This run uses the ASAP7 PDK with modified .lib files. The gates' delay, capacitance and power values were changed, so the results differ from those of the original ASAP7. The other PDK files (.lef, .gds, wire RC) are unchanged.

--- src/rtl/baseline_pkg.sv ---
// Shared helpers for the baseline tracker: sum width, LFSR step and signed clamp.
package baseline_pkg;

  function automatic int sum_width(input int dw, input int log2_depth);
    return dw + log2_depth + 1;
  endfunction

  // Right-shift Galois step; taps only reach bits [w-2:0]. A zero result reloads the seed.
  function automatic logic [31:0] lfsr_next(input logic [31:0] r, input logic [31:0] taps,
                                            input logic [31:0] seed, input int w);
    logic [31:0] mask;
    logic [31:0] n;
    mask = (32'd1 << (w - 1)) - 32'd1;
    n = (r >> 1) ^ (r[0] ? (taps & mask) : 32'd0);
    return (n == 32'd0) ? seed : n;
  endfunction

  function automatic int sat_dw(input int v, input int dw);
    int hi;
    int lo;
    hi = (1 << (dw - 1)) - 1;
    lo = -(1 << (dw - 1));
    if (v > hi) return hi;
    if (v < lo) return lo;
    return v;
  endfunction

endpackage

--- src/rtl/baseline_lfsr_timer.sv ---
// Random-interval sample timer: counts valid beats up to the LFSR value r, then steps r.
module baseline_lfsr_timer
  import baseline_pkg::*;
#(
  parameter int                LFSR_W    = 16,
  parameter logic [LFSR_W-1:0] LFSR_TAPS = 16'h6800,
  parameter int                SEED      = 10
) (
  input  logic              clk,
  input  logic              rst,
  input  logic              in_valid,
  output logic              sample_evt,
  output logic [LFSR_W-1:0] r
);

  logic [LFSR_W-1:0] cnt;

  assign sample_evt = in_valid && (cnt == r);

  always_ff @(posedge clk) begin
    if (rst) begin
      cnt <= '0;
      r   <= LFSR_W'(SEED);
    end else if (sample_evt) begin
      cnt <= '0;
      r   <= LFSR_W'(lfsr_next(32'(r), 32'(LFSR_TAPS), 32'(SEED), LFSR_W));
    end else if (in_valid) begin
      cnt <= cnt + 1'b1;
    end
  end

endmodule

--- src/rtl/baseline_tracker.sv ---
// Moving-average baseline estimator/subtractor for a signed sample stream.
// Optional pulse gating is built when BLR_PULSE_GATE_EN is defined.
module baseline_tracker
  import baseline_pkg::*;
#(
  parameter int                DW         = 14,
  parameter int                LOG2_DEPTH = 8,
  parameter int                LFSR_W     = 16,
  parameter logic [LFSR_W-1:0] LFSR_TAPS  = 16'h6800,
  parameter int                SEED       = 10,
  parameter int                GATE_THR   = 512
) (
  input  logic                     clk,
  input  logic                     rst,
  input  logic                     in_valid,
  input  logic signed [DW-1:0]     in_data,
  input  logic                     freeze,
  output logic                     out_valid,
  output logic signed [DW-1:0]     out_data,
  output logic signed [DW-1:0]     baseline,
  output logic                     warm,
  output logic [LFSR_W-1:0]        lfsr_out
);

  localparam int N  = 1 << LOG2_DEPTH;
  localparam int SW = sum_width(DW, LOG2_DEPTH);

  logic                   sample_evt;
  logic signed [DW-1:0]   mem [N];
  logic [LOG2_DEPTH-1:0]  wp;
  logic [LOG2_DEPTH:0]    fill;
  logic signed [SW-1:0]   sum;
  logic signed [SW-1:0]   in_ext;
  logic signed [SW-1:0]   old_ext;
  int                     diff;
  logic                   gate_ok;
  logic                   accept;

  baseline_lfsr_timer #(
    .LFSR_W   (LFSR_W),
    .LFSR_TAPS(LFSR_TAPS),
    .SEED     (SEED)
  ) u_timer (
    .clk       (clk),
    .rst       (rst),
    .in_valid  (in_valid),
    .sample_evt(sample_evt),
    .r         (lfsr_out)
  );

  // fill saturates at N, so its top bit alone marks a full window
  assign warm     = fill[LOG2_DEPTH];
  assign baseline = warm ? DW'(sum >>> LOG2_DEPTH) : '0;
  assign in_ext   = SW'(in_data);
  assign old_ext  = warm ? SW'(mem[wp]) : '0;
  assign diff     = int'(in_data) - int'(baseline);

`ifdef BLR_PULSE_GATE_EN
  assign gate_ok = !warm || (((diff < 0) ? -diff : diff) <= GATE_THR);
`else
  logic gate_unused;
  assign gate_unused = ^GATE_THR;
  assign gate_ok     = 1'b1;
`endif

  assign accept = sample_evt && !freeze && gate_ok;

  // Buffer contents are never cleared; fill masks stale entries.
  always_ff @(posedge clk) begin
    if (accept) mem[wp] <= in_data;
  end

  always_ff @(posedge clk) begin
    if (rst) begin
      wp        <= '0;
      fill      <= '0;
      sum       <= '0;
      out_valid <= 1'b0;
      out_data  <= '0;
    end else begin
      if (accept) begin
        sum <= sum + in_ext - old_ext;
        wp  <= wp + 1'b1;
        if (!warm) fill <= fill + 1'b1;
      end
      out_valid <= in_valid;
      if (in_valid) out_data <= DW'(sat_dw(diff, DW));
    end
  end

endmodule

--- config.mk ---
export PLATFORM = asap7
export DESIGN_NAME = baseline_tracker
export DESIGN_NICKNAME = d
export VERILOG_FILES = /design/src/rtl/baseline_pkg.sv /design/src/rtl/baseline_lfsr_timer.sv /design/src/rtl/baseline_tracker.sv
export SDC_FILE = /design/constraint.sdc
export NUM_CORES = 2
export LEC_CHECK = 0
export BC_NLDM_LIB_FILES = /design/modified/asap7sc7p5t_AO_RVT_FF_nldm_211120.lib /design/modified/asap7sc7p5t_INVBUF_RVT_FF_nldm_220122.lib /design/modified/asap7sc7p5t_OA_RVT_FF_nldm_211120.lib /design/modified/asap7sc7p5t_SIMPLE_RVT_FF_nldm_211120.lib /design/modified/asap7sc7p5t_SEQ_RVT_FF_nldm_220123.lib
export BUFFER_PORTS_ARGS = -buffer_cell BUFx2_ASAP7_75t_R
export CORE_ASPECT_RATIO = 0.5
export CORE_MARGIN = 1
export CORE_UTILIZATION = 40
export CORNER = BC
export DETAILED_ROUTE_END_ITERATION = 8
export PLACE_DENSITY_LB_ADDON = 0.15
export REMOVE_ABC_BUFFERS = 1
export SLEW_MARGIN = 0
export SYNTH_ARGS = -nofsm -noshare
export SYNTH_HDL_FRONTEND = slang
export SYNTH_SLANG_ARGS = --single-unit
--- constraint.sdc ---
# times in ps, capacitances in fF
create_clock -name clk -period 1015 [get_ports clk]
set_input_delay 203 -clock clk [delete_from_list [all_inputs] [get_ports clk]]
set_output_delay 203 -clock clk [all_outputs]
set_load 10 [all_outputs]
--- asap7_excerpts/config.mk ---
# Some lines of asap7/config.mk
# A value set with ?= is a default, which the design's own settings replace.
export DONT_USE_CELLS          = *x1p*_ASAP7* *xp*_ASAP7*
export DONT_USE_CELLS          += SDF* ICG*
export IO_PLACER_H             ?= M4
export IO_PLACER_V             ?= M5
export MIN_ROUTING_LAYER       ?= M2
export MIN_CLK_ROUTING_LAYER   ?= M4
export MAX_ROUTING_LAYER       ?= M7
--- asap7_excerpts/tech.lef ---
# Some lines of asap7/lef/asap7_tech_1x_201209.lef
LAYER M2
  TYPE ROUTING ;
  DIRECTION HORIZONTAL ;
  WIDTH 0.018 ;
  PITCH 0.045 0.036 ;
END M2
LAYER M3
  TYPE ROUTING ;
  DIRECTION VERTICAL ;
  PITCH 0.036 ;
  WIDTH 0.018 ;
END M3
LAYER M4
  TYPE ROUTING ;
  DIRECTION HORIZONTAL ;
  PITCH 0.048 ;
  WIDTH 0.024 ;
END M4
LAYER M5
  TYPE ROUTING ;
  DIRECTION VERTICAL ;
  PITCH 0.048 ;
  WIDTH 0.024 ;
END M5
LAYER M6
  TYPE ROUTING ;
  DIRECTION HORIZONTAL ;
  PITCH 0.064 ;
  WIDTH 0.032 ;
END M6
LAYER M7
  TYPE ROUTING ;
  DIRECTION VERTICAL ;
  PITCH 0.064 ;
  WIDTH 0.032 ;
  TYPE ROUTING ;
  DIRECTION VERTICAL ;
END M7
# Some lines of asap7/lef/asap7sc7p5t_28_R_1x_220121a.lef
SITE asap7sc7p5t
  CLASS CORE ;
  SIZE 0.054 BY 0.270 ;
END asap7sc7p5t
--- asap7_excerpts/setRC.tcl ---
# Some lines of asap7/setRC.tcl
# kohm/um and fF/um, for estimates until the routed wires are extracted.
set_layer_rc -layer M2 -resistance 4.62311E-02 -capacitance 1.84542E-01
set_layer_rc -layer M3 -resistance 3.63251E-02 -capacitance 1.53955E-01
set_layer_rc -layer M4 -resistance 2.03083E-02 -capacitance 1.89434E-01
set_layer_rc -layer M5 -resistance 1.93005E-02 -capacitance 1.71593E-01
set_layer_rc -layer M6 -resistance 1.18619E-02 -capacitance 1.76146E-01
set_layer_rc -layer M7 -resistance 1.25311E-02 -capacitance 1.47030E-01
set_wire_rc -signal -resistance 3.23151E-02 -capacitance 1.73323E-01
set_wire_rc -clock -resistance 5.13971E-02 -capacitance 1.44549E-01
--- asap7_excerpts/modified/cells.lib ---
/* modified .lib (not the original values) */
/* Excerpt of the modified library that the flow read. It holds, for a selection of cell families,
   the type with the most instances after synthesis. Some cells of the worst setup path after layout
   are included. Some of that path's arcs have their delay table, with only the index points near
   the path's slews and loads. Of an arc's conditions, only those that set its delay on the path are
   kept. The other tables are samples, cut to their first index points. All files have the units and
   conditions of the first. Everything else is left out. */
/* /design/modified/asap7sc7p5t_AO_RVT_FF_nldm_211120.lib (modified) */
library (asap7sc7p5t_AO_RVT_FF_nldm_211120) {
  delay_model : table_lookup;
  capacitive_load_unit (1,ff);
  leakage_power_unit : "1pW";
  time_unit : "1ps";
  voltage_unit : "1V";
  input_threshold_pct_fall : 50;
  input_threshold_pct_rise : 50;
  nom_voltage : 0.77;
  output_threshold_pct_fall : 50;
  output_threshold_pct_rise : 50;
  slew_lower_threshold_pct_fall : 10;
  slew_lower_threshold_pct_rise : 10;
  slew_upper_threshold_pct_fall : 90;
  slew_upper_threshold_pct_rise : 90;
  lu_table_template (delay_template_7x7_x1) {
    variable_1 : input_net_transition;
    variable_2 : total_output_net_capacitance;
  }
  cell (AO21x1_ASAP7_75t_R) {
    area : 0.08748;
    leakage_power () {
      value : 52.4897;
    }
    pin (Y) {
      direction : output;
      function : "(A1 * A2) + (B)";
      timing () {
        related_pin : "B";
        timing_sense : positive_unate;
        timing_type : combinational;
        when : "(!A1 * A2)";
        cell_rise (delay_template_7x7_x1) {
          index_1 ("5, 10, 20, 40");
          index_2 ("0.72, 1.44");
          values ( \
            "14.6871, 17.7183", \
            "16.8012, 19.7925", \
            "19.8137, 22.867", \
            "23.8488, 26.9154" \
          );
        }
      }
    }
    pin (A1) {
      direction : input;
      capacitance : 0.545607;
      rise_capacitance : 0.545607;
      fall_capacitance : 0.538205;
    }
    pin (A2) {
      direction : input;
      capacitance : 0.558072;
      rise_capacitance : 0.558072;
      fall_capacitance : 0.557921;
    }
    pin (B) {
      direction : input;
      capacitance : 0.558327;
      rise_capacitance : 0.5516;
      fall_capacitance : 0.558327;
    }
  }
}
/* /design/modified/asap7sc7p5t_INVBUF_RVT_FF_nldm_220122.lib (modified) */
library (asap7sc7p5t_INVBUF_RVT_FF_nldm_211120) {
  lu_table_template (delay_template_7x7_x1) {
    variable_1 : input_net_transition;
    variable_2 : total_output_net_capacitance;
  }
  cell (BUFx2_ASAP7_75t_R) {
    area : 0.0729;
    leakage_power () {
      value : 55.6663;
    }
    pin (Y) {
      direction : output;
      function : "A";
    }
    pin (A) {
      direction : input;
      capacitance : 0.450093;
      rise_capacitance : 0.450093;
      fall_capacitance : 0.449831;
    }
  }
  cell (BUFx6f_ASAP7_75t_R) {
    area : 0.1458;
    pin (Y) {
      direction : output;
      function : "A";
      timing () {
        related_pin : "A";
        timing_sense : positive_unate;
        timing_type : combinational;
        cell_rise (delay_template_7x7_x1) {
          index_1 ("160, 320");
          index_2 ("23.04, 46.08, 92.16");
          values ( \
            "60.6305, 76.6683, 108.422", \
            "71.6167, 87.691, 119.028" \
          );
        }
      }
    }
    pin (A) {
      direction : input;
      capacitance : 1.03986;
      rise_capacitance : 1.03986;
      fall_capacitance : 1.0371;
    }
  }
  cell (INVx1_ASAP7_75t_R) {
    area : 0.04374;
    leakage_power () {
      value : 18.2651;
    }
    pin (Y) {
      direction : output;
      function : "!A";
    }
    pin (A) {
      direction : input;
      capacitance : 0.765762;
      rise_capacitance : 0.765719;
      fall_capacitance : 0.765762;
    }
  }
  cell (INVx6_ASAP7_75t_R) {
    area : 0.11664;
    pin (Y) {
      direction : output;
      function : "!A";
      timing () {
        related_pin : "A";
        timing_sense : negative_unate;
        timing_type : combinational;
        cell_rise (delay_template_7x7_x1) {
          index_1 ("80, 160");
          index_2 ("46.08, 92.16, 184.32");
          values ( \
            "81.3164, 119.68, 189.331", \
            "109.304, 160.173, 237.565" \
          );
        }
      }
    }
    pin (A) {
      direction : input;
      capacitance : 4.33051;
      rise_capacitance : 4.33051;
      fall_capacitance : 4.32796;
    }
  }
}
/* /design/modified/asap7sc7p5t_OA_RVT_FF_nldm_211120.lib (modified) */
library (asap7sc7p5t_OA_RVT_FF_nldm_211120) {
  lu_table_template (delay_template_7x7_x1) {
    variable_1 : input_net_transition;
    variable_2 : total_output_net_capacitance;
  }
  power_lut_template (power_template_7x7_x1) {
    variable_1 : input_transition_time;
    variable_2 : total_output_net_capacitance;
  }
  cell (OA21x2_ASAP7_75t_R) {
    area : 0.10206;
    leakage_power () {
      value : 93.5305;
    }
    pin (Y) {
      direction : output;
      function : "(A1 * B) + (A2 * B)";
      timing () {
        related_pin : "A2";
        timing_sense : positive_unate;
        timing_type : combinational;
        cell_fall (delay_template_7x7_x1) {
          index_1 ("20, 40");
          index_2 ("1.44, 2.88");
          values ( \
            "19.3719, 21.5976", \
            "23.6403, 25.9587" \
          );
        }
      }
      internal_power () {
        related_pin : "B";
        when : "(!A1 * A2)";
        rise_power (power_template_7x7_x1) {
          index_1 ("5, 10");
          index_2 ("1.44, 2.88");
          values ( \
            "0.156981, 0.164246", \
            "0.152715, 0.159498" \
          );
        }
      }
    }
    pin (A1) {
      direction : input;
      capacitance : 0.488502;
      rise_capacitance : 0.481995;
      fall_capacitance : 0.488502;
    }
    pin (A2) {
      direction : input;
      capacitance : 0.512307;
      rise_capacitance : 0.512307;
      fall_capacitance : 0.512253;
    }
    pin (B) {
      direction : input;
      capacitance : 0.502694;
      rise_capacitance : 0.502694;
      fall_capacitance : 0.497109;
    }
  }
}
/* /design/modified/asap7sc7p5t_SIMPLE_RVT_FF_nldm_211120.lib (modified) */
library (asap7sc7p5t_SIMPLE_RVT_FF_nldm_250407) {
  lu_table_template (delay_template_7x7) {
    variable_1 : input_net_transition;
    variable_2 : total_output_net_capacitance;
  }
  power_lut_template (power_template_7x7) {
    variable_1 : input_transition_time;
    variable_2 : total_output_net_capacitance;
  }
  cell (AND2x2_ASAP7_75t_R) {
    area : 0.08748;
    cell_leakage_power : 74.9394;
    leakage_power () {
      value : 74.9394;
    }
    pin (Y) {
      direction : output;
      function : "(A * B)";
      timing () {
        related_pin : "A";
        timing_sense : positive_unate;
        timing_type : combinational;
        cell_fall (delay_template_7x7) {
          index_1 ("5, 10, 20");
          index_2 ("1.44, 2.88");
          values ( \
            "14.3452, 16.5337", \
            "15.9951, 18.1837", \
            "19.2212, 21.4109" \
          );
        }
      }
    }
    pin (A) {
      direction : input;
      capacitance : 0.480698;
      rise_capacitance : 0.480698;
      fall_capacitance : 0.471101;
    }
    pin (B) {
      direction : input;
      capacitance : 0.490459;
      rise_capacitance : 0.489718;
      fall_capacitance : 0.490459;
    }
  }
  cell (FAx1_ASAP7_75t_R) {
    area : 0.20412;
    pin (CON) {
      direction : output;
      function : "(!A * !B) + (!A * !CI) + (!B * !CI)";
    }
    pin (SN) {
      direction : output;
      function : "(A * B * !CI) + (A * !B * CI) + (!A * B * CI) + (!A * !B * !CI)";
      timing () {
        related_pin : "CI";
        timing_sense : non_unate;
        timing_type : combinational;
        cell_fall (delay_template_7x7) {
          index_1 ("80, 160");
          index_2 ("2.88, 5.76, 11.52, 23.04");
          values ( \
            "70.1436, 104.873, 171.558, 304.068", \
            "85.6335, 125.173, 195.285, 328.452" \
          );
        }
      }
    }
    pin (A) {
      direction : input;
      capacitance : 2.3702;
      rise_capacitance : 2.3702;
      fall_capacitance : 2.36802;
    }
    pin (B) {
      direction : input;
      capacitance : 2.6007;
      rise_capacitance : 2.5969;
      fall_capacitance : 2.6007;
    }
    pin (CI) {
      direction : input;
      capacitance : 1.9155;
      rise_capacitance : 1.91289;
      fall_capacitance : 1.9155;
    }
  }
  cell (MAJx2_ASAP7_75t_R) {
    area : 0.13122;
    cell_leakage_power : 124.44;
    leakage_power () {
      value : 124.44;
    }
    pin (Y) {
      direction : output;
      function : "(A * B) + (A * C) + (B * C)";
    }
    pin (A) {
      direction : input;
      capacitance : 0.765703;
      rise_capacitance : 0.765703;
      fall_capacitance : 0.765348;
    }
    pin (B) {
      direction : input;
      capacitance : 1.45081;
      rise_capacitance : 1.43799;
      fall_capacitance : 1.45081;
    }
    pin (C) {
      direction : input;
      capacitance : 1.24939;
      rise_capacitance : 1.24643;
      fall_capacitance : 1.24939;
    }
  }
  cell (NAND2x1_ASAP7_75t_R) {
    area : 0.08748;
    cell_leakage_power : 62.7996;
    leakage_power () {
      value : 62.7996;
    }
    pin (Y) {
      direction : output;
      function : "(!A) + (!B)";
      timing () {
        related_pin : "A";
        timing_sense : negative_unate;
        timing_type : combinational;
        cell_rise (delay_template_7x7) {
          index_1 ("5, 10");
          index_2 ("0.72, 1.44");
          values ( \
            "12.3304, 15.5139", \
            "14.9364, 18.139" \
          );
        }
      }
      internal_power () {
        related_pin : "B";
        rise_power (power_template_7x7) {
          index_1 ("5, 10");
          index_2 ("0.72, 1.44, 2.88");
          values ( \
            "0.303021, 0.3313, 0.357174", \
            "0.276373, 0.300908, 0.329445" \
          );
        }
      }
    }
    pin (A) {
      direction : input;
      capacitance : 0.992662;
      rise_capacitance : 0.992662;
      fall_capacitance : 0.961685;
    }
    pin (B) {
      direction : input;
      capacitance : 0.994106;
      rise_capacitance : 0.992625;
      fall_capacitance : 0.994106;
    }
  }
  cell (NOR2x1_ASAP7_75t_R) {
    area : 0.08748;
    cell_leakage_power : 22.4777;
    leakage_power () {
      value : 22.4777;
    }
    pin (Y) {
      direction : output;
      function : "(!A * !B)";
    }
    pin (A) {
      direction : input;
      capacitance : 0.882446;
      rise_capacitance : 0.852728;
      fall_capacitance : 0.882446;
    }
    pin (B) {
      direction : input;
      capacitance : 0.894394;
      rise_capacitance : 0.894394;
      fall_capacitance : 0.892806;
    }
  }
  cell (NOR3x1_ASAP7_75t_R) {
    area : 0.16038;
    pin (Y) {
      direction : output;
      function : "(!A * !B * !C)";
      timing () {
        related_pin : "C";
        timing_sense : negative_unate;
        timing_type : combinational;
        cell_fall (delay_template_7x7) {
          index_1 ("40, 80, 160");
          index_2 ("2.88, 5.76, 11.52");
          values ( \
            "24.0267, 31.2752, 44.2401", \
            "31.609, 40.9985, 56.2599", \
            "42.0678, 54.231, 74.1123" \
          );
        }
      }
    }
    pin (A) {
      direction : input;
      capacitance : 1.16254;
      rise_capacitance : 1.16254;
      fall_capacitance : 1.15872;
    }
    pin (B) {
      direction : input;
      capacitance : 1.13116;
      rise_capacitance : 1.09125;
      fall_capacitance : 1.13116;
    }
    pin (C) {
      direction : input;
      capacitance : 1.09933;
      rise_capacitance : 1.05508;
      fall_capacitance : 1.09933;
    }
  }
  cell (OR3x1_ASAP7_75t_R) {
    area : 0.08748;
    cell_leakage_power : 36.4034;
    leakage_power () {
      value : 36.4034;
    }
    pin (Y) {
      direction : output;
      function : "(A) + (B) + (C)";
      timing () {
        related_pin : "A";
        timing_sense : positive_unate;
        timing_type : combinational;
        cell_rise (delay_template_7x7) {
          index_1 ("5, 10, 20");
          index_2 ("0.72, 1.44, 2.88");
          values ( \
            "8.78727, 10.6182, 14.0499", \
            "10.0251, 11.8584, 15.2967", \
            "11.716, 13.5756, 17.061" \
          );
        }
      }
    }
    pin (A) {
      direction : input;
      capacitance : 0.516419;
      rise_capacitance : 0.516419;
      fall_capacitance : 0.515449;
    }
    pin (B) {
      direction : input;
      capacitance : 0.484418;
      rise_capacitance : 0.475153;
      fall_capacitance : 0.484418;
    }
    pin (C) {
      direction : input;
      capacitance : 0.510552;
      rise_capacitance : 0.500199;
      fall_capacitance : 0.510552;
    }
  }
  cell (TIELOx1_ASAP7_75t_R) {
    area : 0.04374;
    cell_leakage_power : 1.39527;
    leakage_power () {
      value : 1.39527;
    }
    pin (L) {
      direction : output;
      function : "0";
    }
  }
  cell (XOR2x2_ASAP7_75t_R) {
    area : 0.16038;
    cell_leakage_power : 105.672;
    leakage_power () {
      value : 105.672;
    }
    pin (Y) {
      direction : output;
      function : "(A * !B) + (!A * B)";
      timing () {
        related_pin : "A";
        timing_sense : non_unate;
        timing_type : combinational;
        cell_rise (delay_template_7x7) {
          index_1 ("5, 10");
          index_2 ("1.44, 2.88, 5.76");
          values ( \
            "20.4197, 22.705, 26.5953", \
            "21.7168, 24.0057, 27.8952" \
          );
        }
      }
    }
    pin (A) {
      direction : input;
      capacitance : 0.816577;
      rise_capacitance : 0.75335;
      fall_capacitance : 0.816577;
    }
    pin (B) {
      direction : input;
      capacitance : 0.887027;
      rise_capacitance : 0.887027;
      fall_capacitance : 0.881664;
    }
  }
}
/* /design/modified/asap7sc7p5t_SEQ_RVT_FF_nldm_220123.lib (modified) */
library (asap7sc7p5t_SEQ_RVT_FF_nldm_220123) {
  lu_table_template (delay_template_7x7) {
    variable_1 : input_net_transition;
    variable_2 : total_output_net_capacitance;
  }
  power_lut_template (passive_power_template_7x1) {
    variable_1 : input_transition_time;
  }
  cell (DFFHQNx1_ASAP7_75t_R) {
    area : 0.2916;
    leakage_power () {
      value : 125.079;
    }
    pin (QN) {
      direction : output;
      function : "IQN";
    }
    pin (CLK) {
      direction : input;
      capacitance : 0.412388;
      rise_capacitance : 0.408785;
      fall_capacitance : 0.412388;
      internal_power () {
        when : "(!D * !QN)";
        fall_power (passive_power_template_7x1) {
          index_1 ("5, 10, 20");
          values ( \
            "0.547454, 0.543034, 0.539102" \
          );
        }
      }
    }
    pin (D) {
      direction : input;
      capacitance : 0.490866;
      rise_capacitance : 0.490866;
      fall_capacitance : 0.489212;
    }
    ff (IQN,IQNN) {
      clocked_on : "CLK";
      next_state : "!D";
    }
  }
  cell (DFFHQNx3_ASAP7_75t_R) {
    area : 0.32076;
    pin (QN) {
      direction : output;
      function : "IQN";
      timing () {
        related_pin : "CLK";
        timing_sense : non_unate;
        timing_type : rising_edge;
        cell_fall (delay_template_7x7) {
          index_1 ("20, 40");
          index_2 ("46.08, 92.16");
          values ( \
            "113.673, 155.961", \
            "118.128, 160.418" \
          );
        }
      }
    }
    pin (CLK) {
      direction : input;
      capacitance : 0.412517;
      rise_capacitance : 0.409229;
      fall_capacitance : 0.412517;
    }
    pin (D) {
      direction : input;
      capacitance : 0.491096;
      rise_capacitance : 0.491096;
      fall_capacitance : 0.489418;
    }
    ff (IQN,IQNN) {
      clocked_on : "CLK";
      next_state : "!D";
    }
  }
}
# results with the modified .lib
# [Cells and area after synthesis, for the excerpt's cell types]
[synth_cell_usage] cell_type="DFFHQNx1" n=3677 area_um2=1072.213
[synth_cell_usage] cell_type="OA21x2" n=3580 area_um2=365.375
[synth_cell_usage] cell_type="NAND2x1" n=3462 area_um2=302.856
[synth_cell_usage] cell_type="AO21x1" n=2898 area_um2=253.517
[synth_cell_usage] cell_type="BUFx2" n=1582 area_um2=115.328
[synth_cell_usage] cell_type="AND2x2" n=1139 area_um2=99.640
[synth_cell_usage] cell_type="INVx1" n=904 area_um2=39.541
[synth_cell_usage] cell_type="OR3x1" n=277 area_um2=24.232
[synth_cell_usage] cell_type="NOR2x1" n=226 area_um2=19.770
[synth_cell_usage] cell_type="BUFx6f" n=52 area_um2=7.582
[synth_cell_usage] cell_type="XOR2x2" n=40 area_um2=6.415
[synth_cell_usage] cell_type="MAJx2" n=30 area_um2=3.937
[synth_cell_usage] cell_type="FAx1" n=26 area_um2=5.307
[synth_cell_usage] cell_type="NOR3x1" n=2 area_um2=0.321
[synth_cell_usage] cell_type="TIELOx1" n=1 area_um2=0.044
[synth_cell_usage] cell_type="other types (34)" n=2467 area_um2=278.697
[synth_cell_usage] cell_type="total" n=20363 area_um2=2594.773

# [Worst setup path after layout, arc by arc]
# Loads are pin plus wire capacitance. Wire resistance can move a delay away from a plain table lookup.
[layout_launch] kind="register to register" launch_clk_at_ps=167.2
[layout_arcs] cell_type="DFFHQNx3" pins="CLK to QN" edge_in_out="rise to fall" wire_delay_in_ps=0.0 input_transition_ps=20.6 load_fF=46.27 arc_delay_ps=106.5 t_out_ps=273.7
[layout_arcs] cell_type="INVx6" pins="A to Y" edge_in_out="fall to rise" wire_delay_in_ps=2.6 input_transition_ps=116.3 load_fF=65.79 arc_delay_ps=98.3 t_out_ps=374.6
[layout_arcs] cell_type="BUFx6f" pins="A to Y" edge_in_out="rise to rise" wire_delay_in_ps=49.6 input_transition_ps=227.9 load_fF=45.29 arc_delay_ps=66.6 t_out_ps=490.8
[layout_arcs] cell_type="AO21x1" pins="A2 to Y" edge_in_out="rise to rise" wire_delay_in_ps=18.4 input_transition_ps=104.3 load_fF=0.81 arc_delay_ps=34.0 t_out_ps=543.2
[layout_arcs] cell_type="AO21x1" pins="A2 to Y" edge_in_out="rise to rise" wire_delay_in_ps=0.1 input_transition_ps=14.3 load_fF=0.84 arc_delay_ps=21.4 t_out_ps=564.7
[layout_arcs] cell_type="AO21x1" pins="B to Y" edge_in_out="rise to rise" wire_delay_in_ps=0.1 input_transition_ps=13.1 load_fF=0.63 arc_delay_ps=17.3 t_out_ps=582.1
[layout_arcs] cell_type="AND3x1" pins="C to Y" edge_in_out="rise to rise" wire_delay_in_ps=0.0 input_transition_ps=13.5 load_fF=0.86 arc_delay_ps=18.2 t_out_ps=600.3
[layout_arcs] cell_type="INVx1" pins="A to Y" edge_in_out="rise to fall" wire_delay_in_ps=0.1 input_transition_ps=12.3 load_fF=0.69 arc_delay_ps=10.4 t_out_ps=610.8
[layout_arcs] cell_type="AND3x1" pins="B to Y" edge_in_out="fall to fall" wire_delay_in_ps=0.1 input_transition_ps=11.4 load_fF=0.70 arc_delay_ps=12.4 t_out_ps=623.2
[layout_arcs] cell_type="AO21x1" pins="B to Y" edge_in_out="fall to fall" wire_delay_in_ps=0.1 input_transition_ps=9.8 load_fF=3.49 arc_delay_ps=32.7 t_out_ps=656.1
[layout_arcs] cell_type="OA21x2" pins="A2 to Y" edge_in_out="fall to fall" wire_delay_in_ps=1.5 input_transition_ps=35.3 load_fF=2.70 arc_delay_ps=24.3 t_out_ps=681.9
[layout_arcs] cell_type="AOI211x1" pins="A2 to Y" edge_in_out="fall to rise" wire_delay_in_ps=0.9 input_transition_ps=13.5 load_fF=4.19 arc_delay_ps=34.0 t_out_ps=716.7
[layout_arcs] cell_type="NOR3x1" pins="C to Y" edge_in_out="rise to fall" wire_delay_in_ps=1.8 input_transition_ps=76.2 load_fF=3.70 arc_delay_ps=33.4 t_out_ps=751.9
[layout_arcs] cell_type="INVx2" pins="A to Y" edge_in_out="fall to rise" wire_delay_in_ps=0.3 input_transition_ps=38.0 load_fF=14.88 arc_delay_ps=56.7 t_out_ps=808.9
[layout_arcs] cell_type="FAx1" pins="CI to SN" edge_in_out="rise to fall" wire_delay_in_ps=1.1 input_transition_ps=87.9 load_fF=6.62 arc_delay_ps=115.7 t_out_ps=925.7
[layout_arcs] cell_type="MAJx2" pins="B to Y" edge_in_out="fall to fall" wire_delay_in_ps=0.5 input_transition_ps=126.2 load_fF=1.65 arc_delay_ps=41.2 t_out_ps=967.4
[layout_arcs] cell_type="MAJx2" pins="C to Y" edge_in_out="fall to fall" wire_delay_in_ps=0.2 input_transition_ps=11.2 load_fF=1.34 arc_delay_ps=19.4 t_out_ps=987.0
[layout_arcs] cell_type="MAJx2" pins="C to Y" edge_in_out="fall to fall" wire_delay_in_ps=0.1 input_transition_ps=10.0 load_fF=1.26 arc_delay_ps=19.0 t_out_ps=1006.2
[layout_arcs] cell_type="OA21x2" pins="A1 to Y" edge_in_out="fall to fall" wire_delay_in_ps=0.1 input_transition_ps=9.9 load_fF=1.30 arc_delay_ps=16.2 t_out_ps=1022.5
[layout_arcs] cell_type="MAJx2" pins="C to Y" edge_in_out="fall to fall" wire_delay_in_ps=0.1 input_transition_ps=7.2 load_fF=1.59 arc_delay_ps=18.9 t_out_ps=1041.4
[layout_arcs] cell_type="MAJx2" pins="C to Y" edge_in_out="fall to fall" wire_delay_in_ps=0.2 input_transition_ps=10.4 load_fF=1.51 arc_delay_ps=19.5 t_out_ps=1061.2
[layout_arcs] cell_type="AND2x2" pins="A to Y" edge_in_out="fall to fall" wire_delay_in_ps=0.1 input_transition_ps=9.5 load_fF=1.72 arc_delay_ps=16.2 t_out_ps=1077.5
[layout_arcs] cell_type="AO21x1" pins="B to Y" edge_in_out="fall to fall" wire_delay_in_ps=0.2 input_transition_ps=7.8 load_fF=1.49 arc_delay_ps=25.4 t_out_ps=1103.1
[layout_arcs] cell_type="AO21x1" pins="A1 to Y" edge_in_out="fall to fall" wire_delay_in_ps=0.1 input_transition_ps=15.6 load_fF=0.70 arc_delay_ps=24.6 t_out_ps=1127.7
[layout_arcs] cell_type="AO21x1" pins="A1 to Y" edge_in_out="fall to fall" wire_delay_in_ps=0.1 input_transition_ps=10.8 load_fF=0.58 arc_delay_ps=22.1 t_out_ps=1149.8
[layout_capture] arrival_time_ps=1149.9 required_time_ps=1184.0 setup_slack_ps=34.1

# results with the modified .lib
==> impl_metrics.py <==
metrics = {
    "sta": {
        "slew_headroom_pct": 5.75,
        "fmax_mhz": 1020,
        "fin_skew_ps": 15.8,
        "rsz0062_at_grt": "no",
        "maxSlewViolCount": 0,
        "hold_viol_final": 0,
        "setup_viol": 0,
        "period_needed_ps": 981,
        "tightest_slew_ps": 302,
        "tns_ps": 0,
        "min_period_over_period_pct": 96.6,
    },
    "final_layout": {
        "fin_util_pct": 40.8,
        "synthToLayoutAreaGrowth_pct": 1.53,
        "seqCellArea_sq_um": 1070,
        "mostFrequentLayoutCells": "DFFHQNx1, OA21x2, NAND2x1",
        "final_layout_size_suffix_gt1_share_pct": 36.6,
        "num_antenna_cells": 0,
        "multi_input_area_sq_um": 1330,
        "fin_cells": 20100,
        "fillCellCount": 30500,
        "fin_nets": 19200,
        "mostFrequentLayoutCell": "DFFHQNx1",
    },
    "detailed_routing": {
        "drc": 0,
        "wirelength_um": 76900,
        "drt_iter0_markers": 3686,
        "wl_per_cell_um": 3.82,
        "ant_nets": 0,
        "firstDrtPassIters": 4,
        "routed_via_density": 9.17,
        "dr_total_vias": 184000,
    },
    "global_routing": {
        "grt_max_degree": 100,
        "grt_pass1_vias": 155000,
        "grt_pass1_wl_um": 106000,
        "grt_overflow": 0,
        "grtUsageTotal_pct": 12.9,
    },
    "synth": {
        "avgSynthCellArea_sq_um": 0.127,
        "syn_area_sq_um": 2590,
        "synthArstFlopShare_pct": 0,
        "synthCells": 20400,
        "yosysWarnings": 1,
        "synth_cell_types": 49,
        "synth_area_leaders": "DFFHQNx1, OA21x2, NAND2x1",
        "synth-seq-area-share_pct": 41.3,
        "synthFlopType": "DFFHQNx1",
        "synth_largest_area_cell": "DFFHQNx1",
        "yosysTopAreaCellShare_pct": 41.3,
        "ys_ff_latch": 3677,
    },
    "hold_path": {
        "hold_end": "mem[147][3]$_DFFE_PP_",
        "holdPathStages": 1,
        "hold_path_class": "register to register",
        "worstHoldStart": "mem[147][3]$_DFFE_PP_",
    },
    "critical_path": {
        "r2r_end": "sum[21]$_SDFFE_PP0P_",
        "endpoint_kind": "register",
        "rr_worst_depth": 24,
        "crit_path_max_incr_delay_ps": 116,
        "crit_arrival_ps": 1150,
        "r2r_setup_slack_ps": 34,
        "crit_fanout": 51,
        "worst_ep_required_time_ps": 1184,
        "cp-start-kind": "register",
        "crit_chain": "INVx6 -> BUFx6f -> AO21x1 -> AO21x1 -> AO21x1 -> AND3x1 -> INVx1 -> AND3x1 -> AO21x1 -> OA21x2 -> AOI211x1 -> NOR3x1 -> INVx2 -> FAx1 -> MAJx2 -> MAJx2 -> MAJx2 -> OA21x2 -> MAJx2 -> MAJx2 -> AND2x2 -> AO21x1 -> AO21x1 -> AO21x1",
        "critPathKind": "register to register",
        "cpMaxStageDelayCell": "FAx1",
        "cp_common_cell": "AO21x1",
    },
    "cts": {
        "clk_pin_slew_ps": 21,
        "htree_num_levels": 4,
        "cts_max_path_buffers": 4,
        "hold_buffers": 0,
        "numClockSinks": 3677,
        "clk_latency_ps": 175,
        "cts_setup_buffers": 0,
        "cts-root-buf": "BUFx24",
        "cts_buffers": 197,
        "cts_tree": "built",
        "post_cts_resized": 0,
    },
    "floorplan": {
        "core_area_sq_um": 6450,
        "die_area_sq_um": 6830,
        "num_rows": 210,
        "die_height_um": 59.0,
        "die_w_um": 116,
        "io_pins": 64,
        "start_util_pct": 40.2,
    },
    "placed_design": {
        "hpwlAfterDp_um": 46900,
        "dp_cells": 19800,
        "portBuffers": 62,
        "gp_congestion": 0.581,
    },
    "run_status": {
        "outcome": "complete, no violations",
    },
    "power": {
        "p_per_area_nw_per_um2": 3770,
        "max-vdd-ir-drop_v": 0.00354,
        "p_leak_nw": 1580,
    },
    "job": {
        "drv_cap": 0,
    },
}
[Yosys cell counts, types with 3 or more instances]
library cell,n
OR3x1,277
AO221x1,24
XOR2x2,40
NOR2x1,226
NAND2x2,102
OR4x1,24
AND2x2,1139
INVx1,904
OAI21x1,80
INVx2,7
OA31x2,3
MAJx2,30
BUFx6f,52
OA21x2,3580
AOI21x1,288
AND4x1,11
AO21x1,2898
FAx1,26
XNOR2x2,35
BUFx12f,13
BUFx2,1582
DFFHQNx1,3677
NAND2x1,3462
OR5x1,12
AO211x2,3
AND2x4,4
BUFx3,305
OA33x2,8
NAND3x1,15
OR2x2,167
BUFx4,3
BUFx4f,30
AND3x1,264
AOI211x1,69
OA211x2,979
BUFx5,7
[registers in the layout, indices dropped and copies added, names as in the netlist, named ones only]
register     count
mem           3584
sum             22
u_timer.cnt     16
u_timer.r       15
out_data        14
fill             9
wp               8
out_valid        1
[layer usage]
metal	wire length (um)	part of all wire, %	global-route usage, %	vias to the layer above
M1	-	-	-	65600
M7	2	0.0026	0	-
M2	31900	41	32.1	107000
M5	1140	1.5	1.23	8
M3	35300	46	25.2	10800
M4	8540	11	4.21	712
M6	1	0.0013	0	2
[final cells by class]
type	instances	area share, %
multi-input cells	13800	50.4
flip-flops and latches	3677	40.7
clock buffers	331	4.21
repair buffers	549	2.19
inverters	911	1.53
well taps	844	0.934
clock inverters	26	0.0808
tie cells	1	0.00166
[worst max-delay path by stage]
stage | start | to | cells after the start
6_report | register | sum[21]$_SDFFE_PP0P_ | 24
3_3_place_gp | register | sum[21]$_SDFFE_PP0P_ | 25
3_5_place_dp | register | sum[21]$_SDFFE_PP0P_ | 25
5_1_grt | register | sum[21]$_SDFFE_PP0P_ | 24
4_1_cts | register | sum[21]$_SDFFE_PP0P_ | 25
2_1_floorplan | register | sum[20]$_SDFFE_PP0P_ | 23
[report_power, final]
group          total, mW  leakage [nW]  switching, mW  internal, mW
clock network       5.67          72.8           1.74          3.93
registers           4.06           407        0.00192          4.06
logic              0.205          1100          0.146        0.0571
total               9.93          1580           1.88          8.05
[cell families after synthesis]
family,count (synthesis),share of synthesized area [%]
AO/OA/AOI/OAI,7943,30.7
AND/OR/NAND/NOR,5707,19.6
other,1,0.00169
flip-flops,3677,41.3
adder cells (fa/ha/maj),56,0.356
buffers and inverters,2904,7.62
XOR/XNOR,75,0.464
[stage by stage]
| step | power (mW) | hold WS, ps | instance area (sq um) | worst slack [ps] |
|---|---|---|---|---|
| 2_1_floorplan | 4.29 | 41.1 | 2440 | -27679 |
| 3_3_place_gp | 4.43 | 42.1 | 2520 | 66.7 |
| 3_5_place_dp | 4.43 | 42.5 | 2520 | 58.3 |
| 4_1_cts | 9.96 | 17.0 | 2630 | 64.5 |
| 5_1_grt | 10.1 | 43.5 | 2630 | 18.3 |
| 6_report | 9.93 | 42.5 | 2630 | 34.1 |
[critical path, delay by kind of cell (launching register included)]
family	cells	cell delay [ps]
and+or+nand+nor	4	80
DFF	1	106
buffers and inverters	4	232
AOI/OAI and AO/OA	10	252
adders and majority gates	6	234
Power figures use the tool's default switching activity.
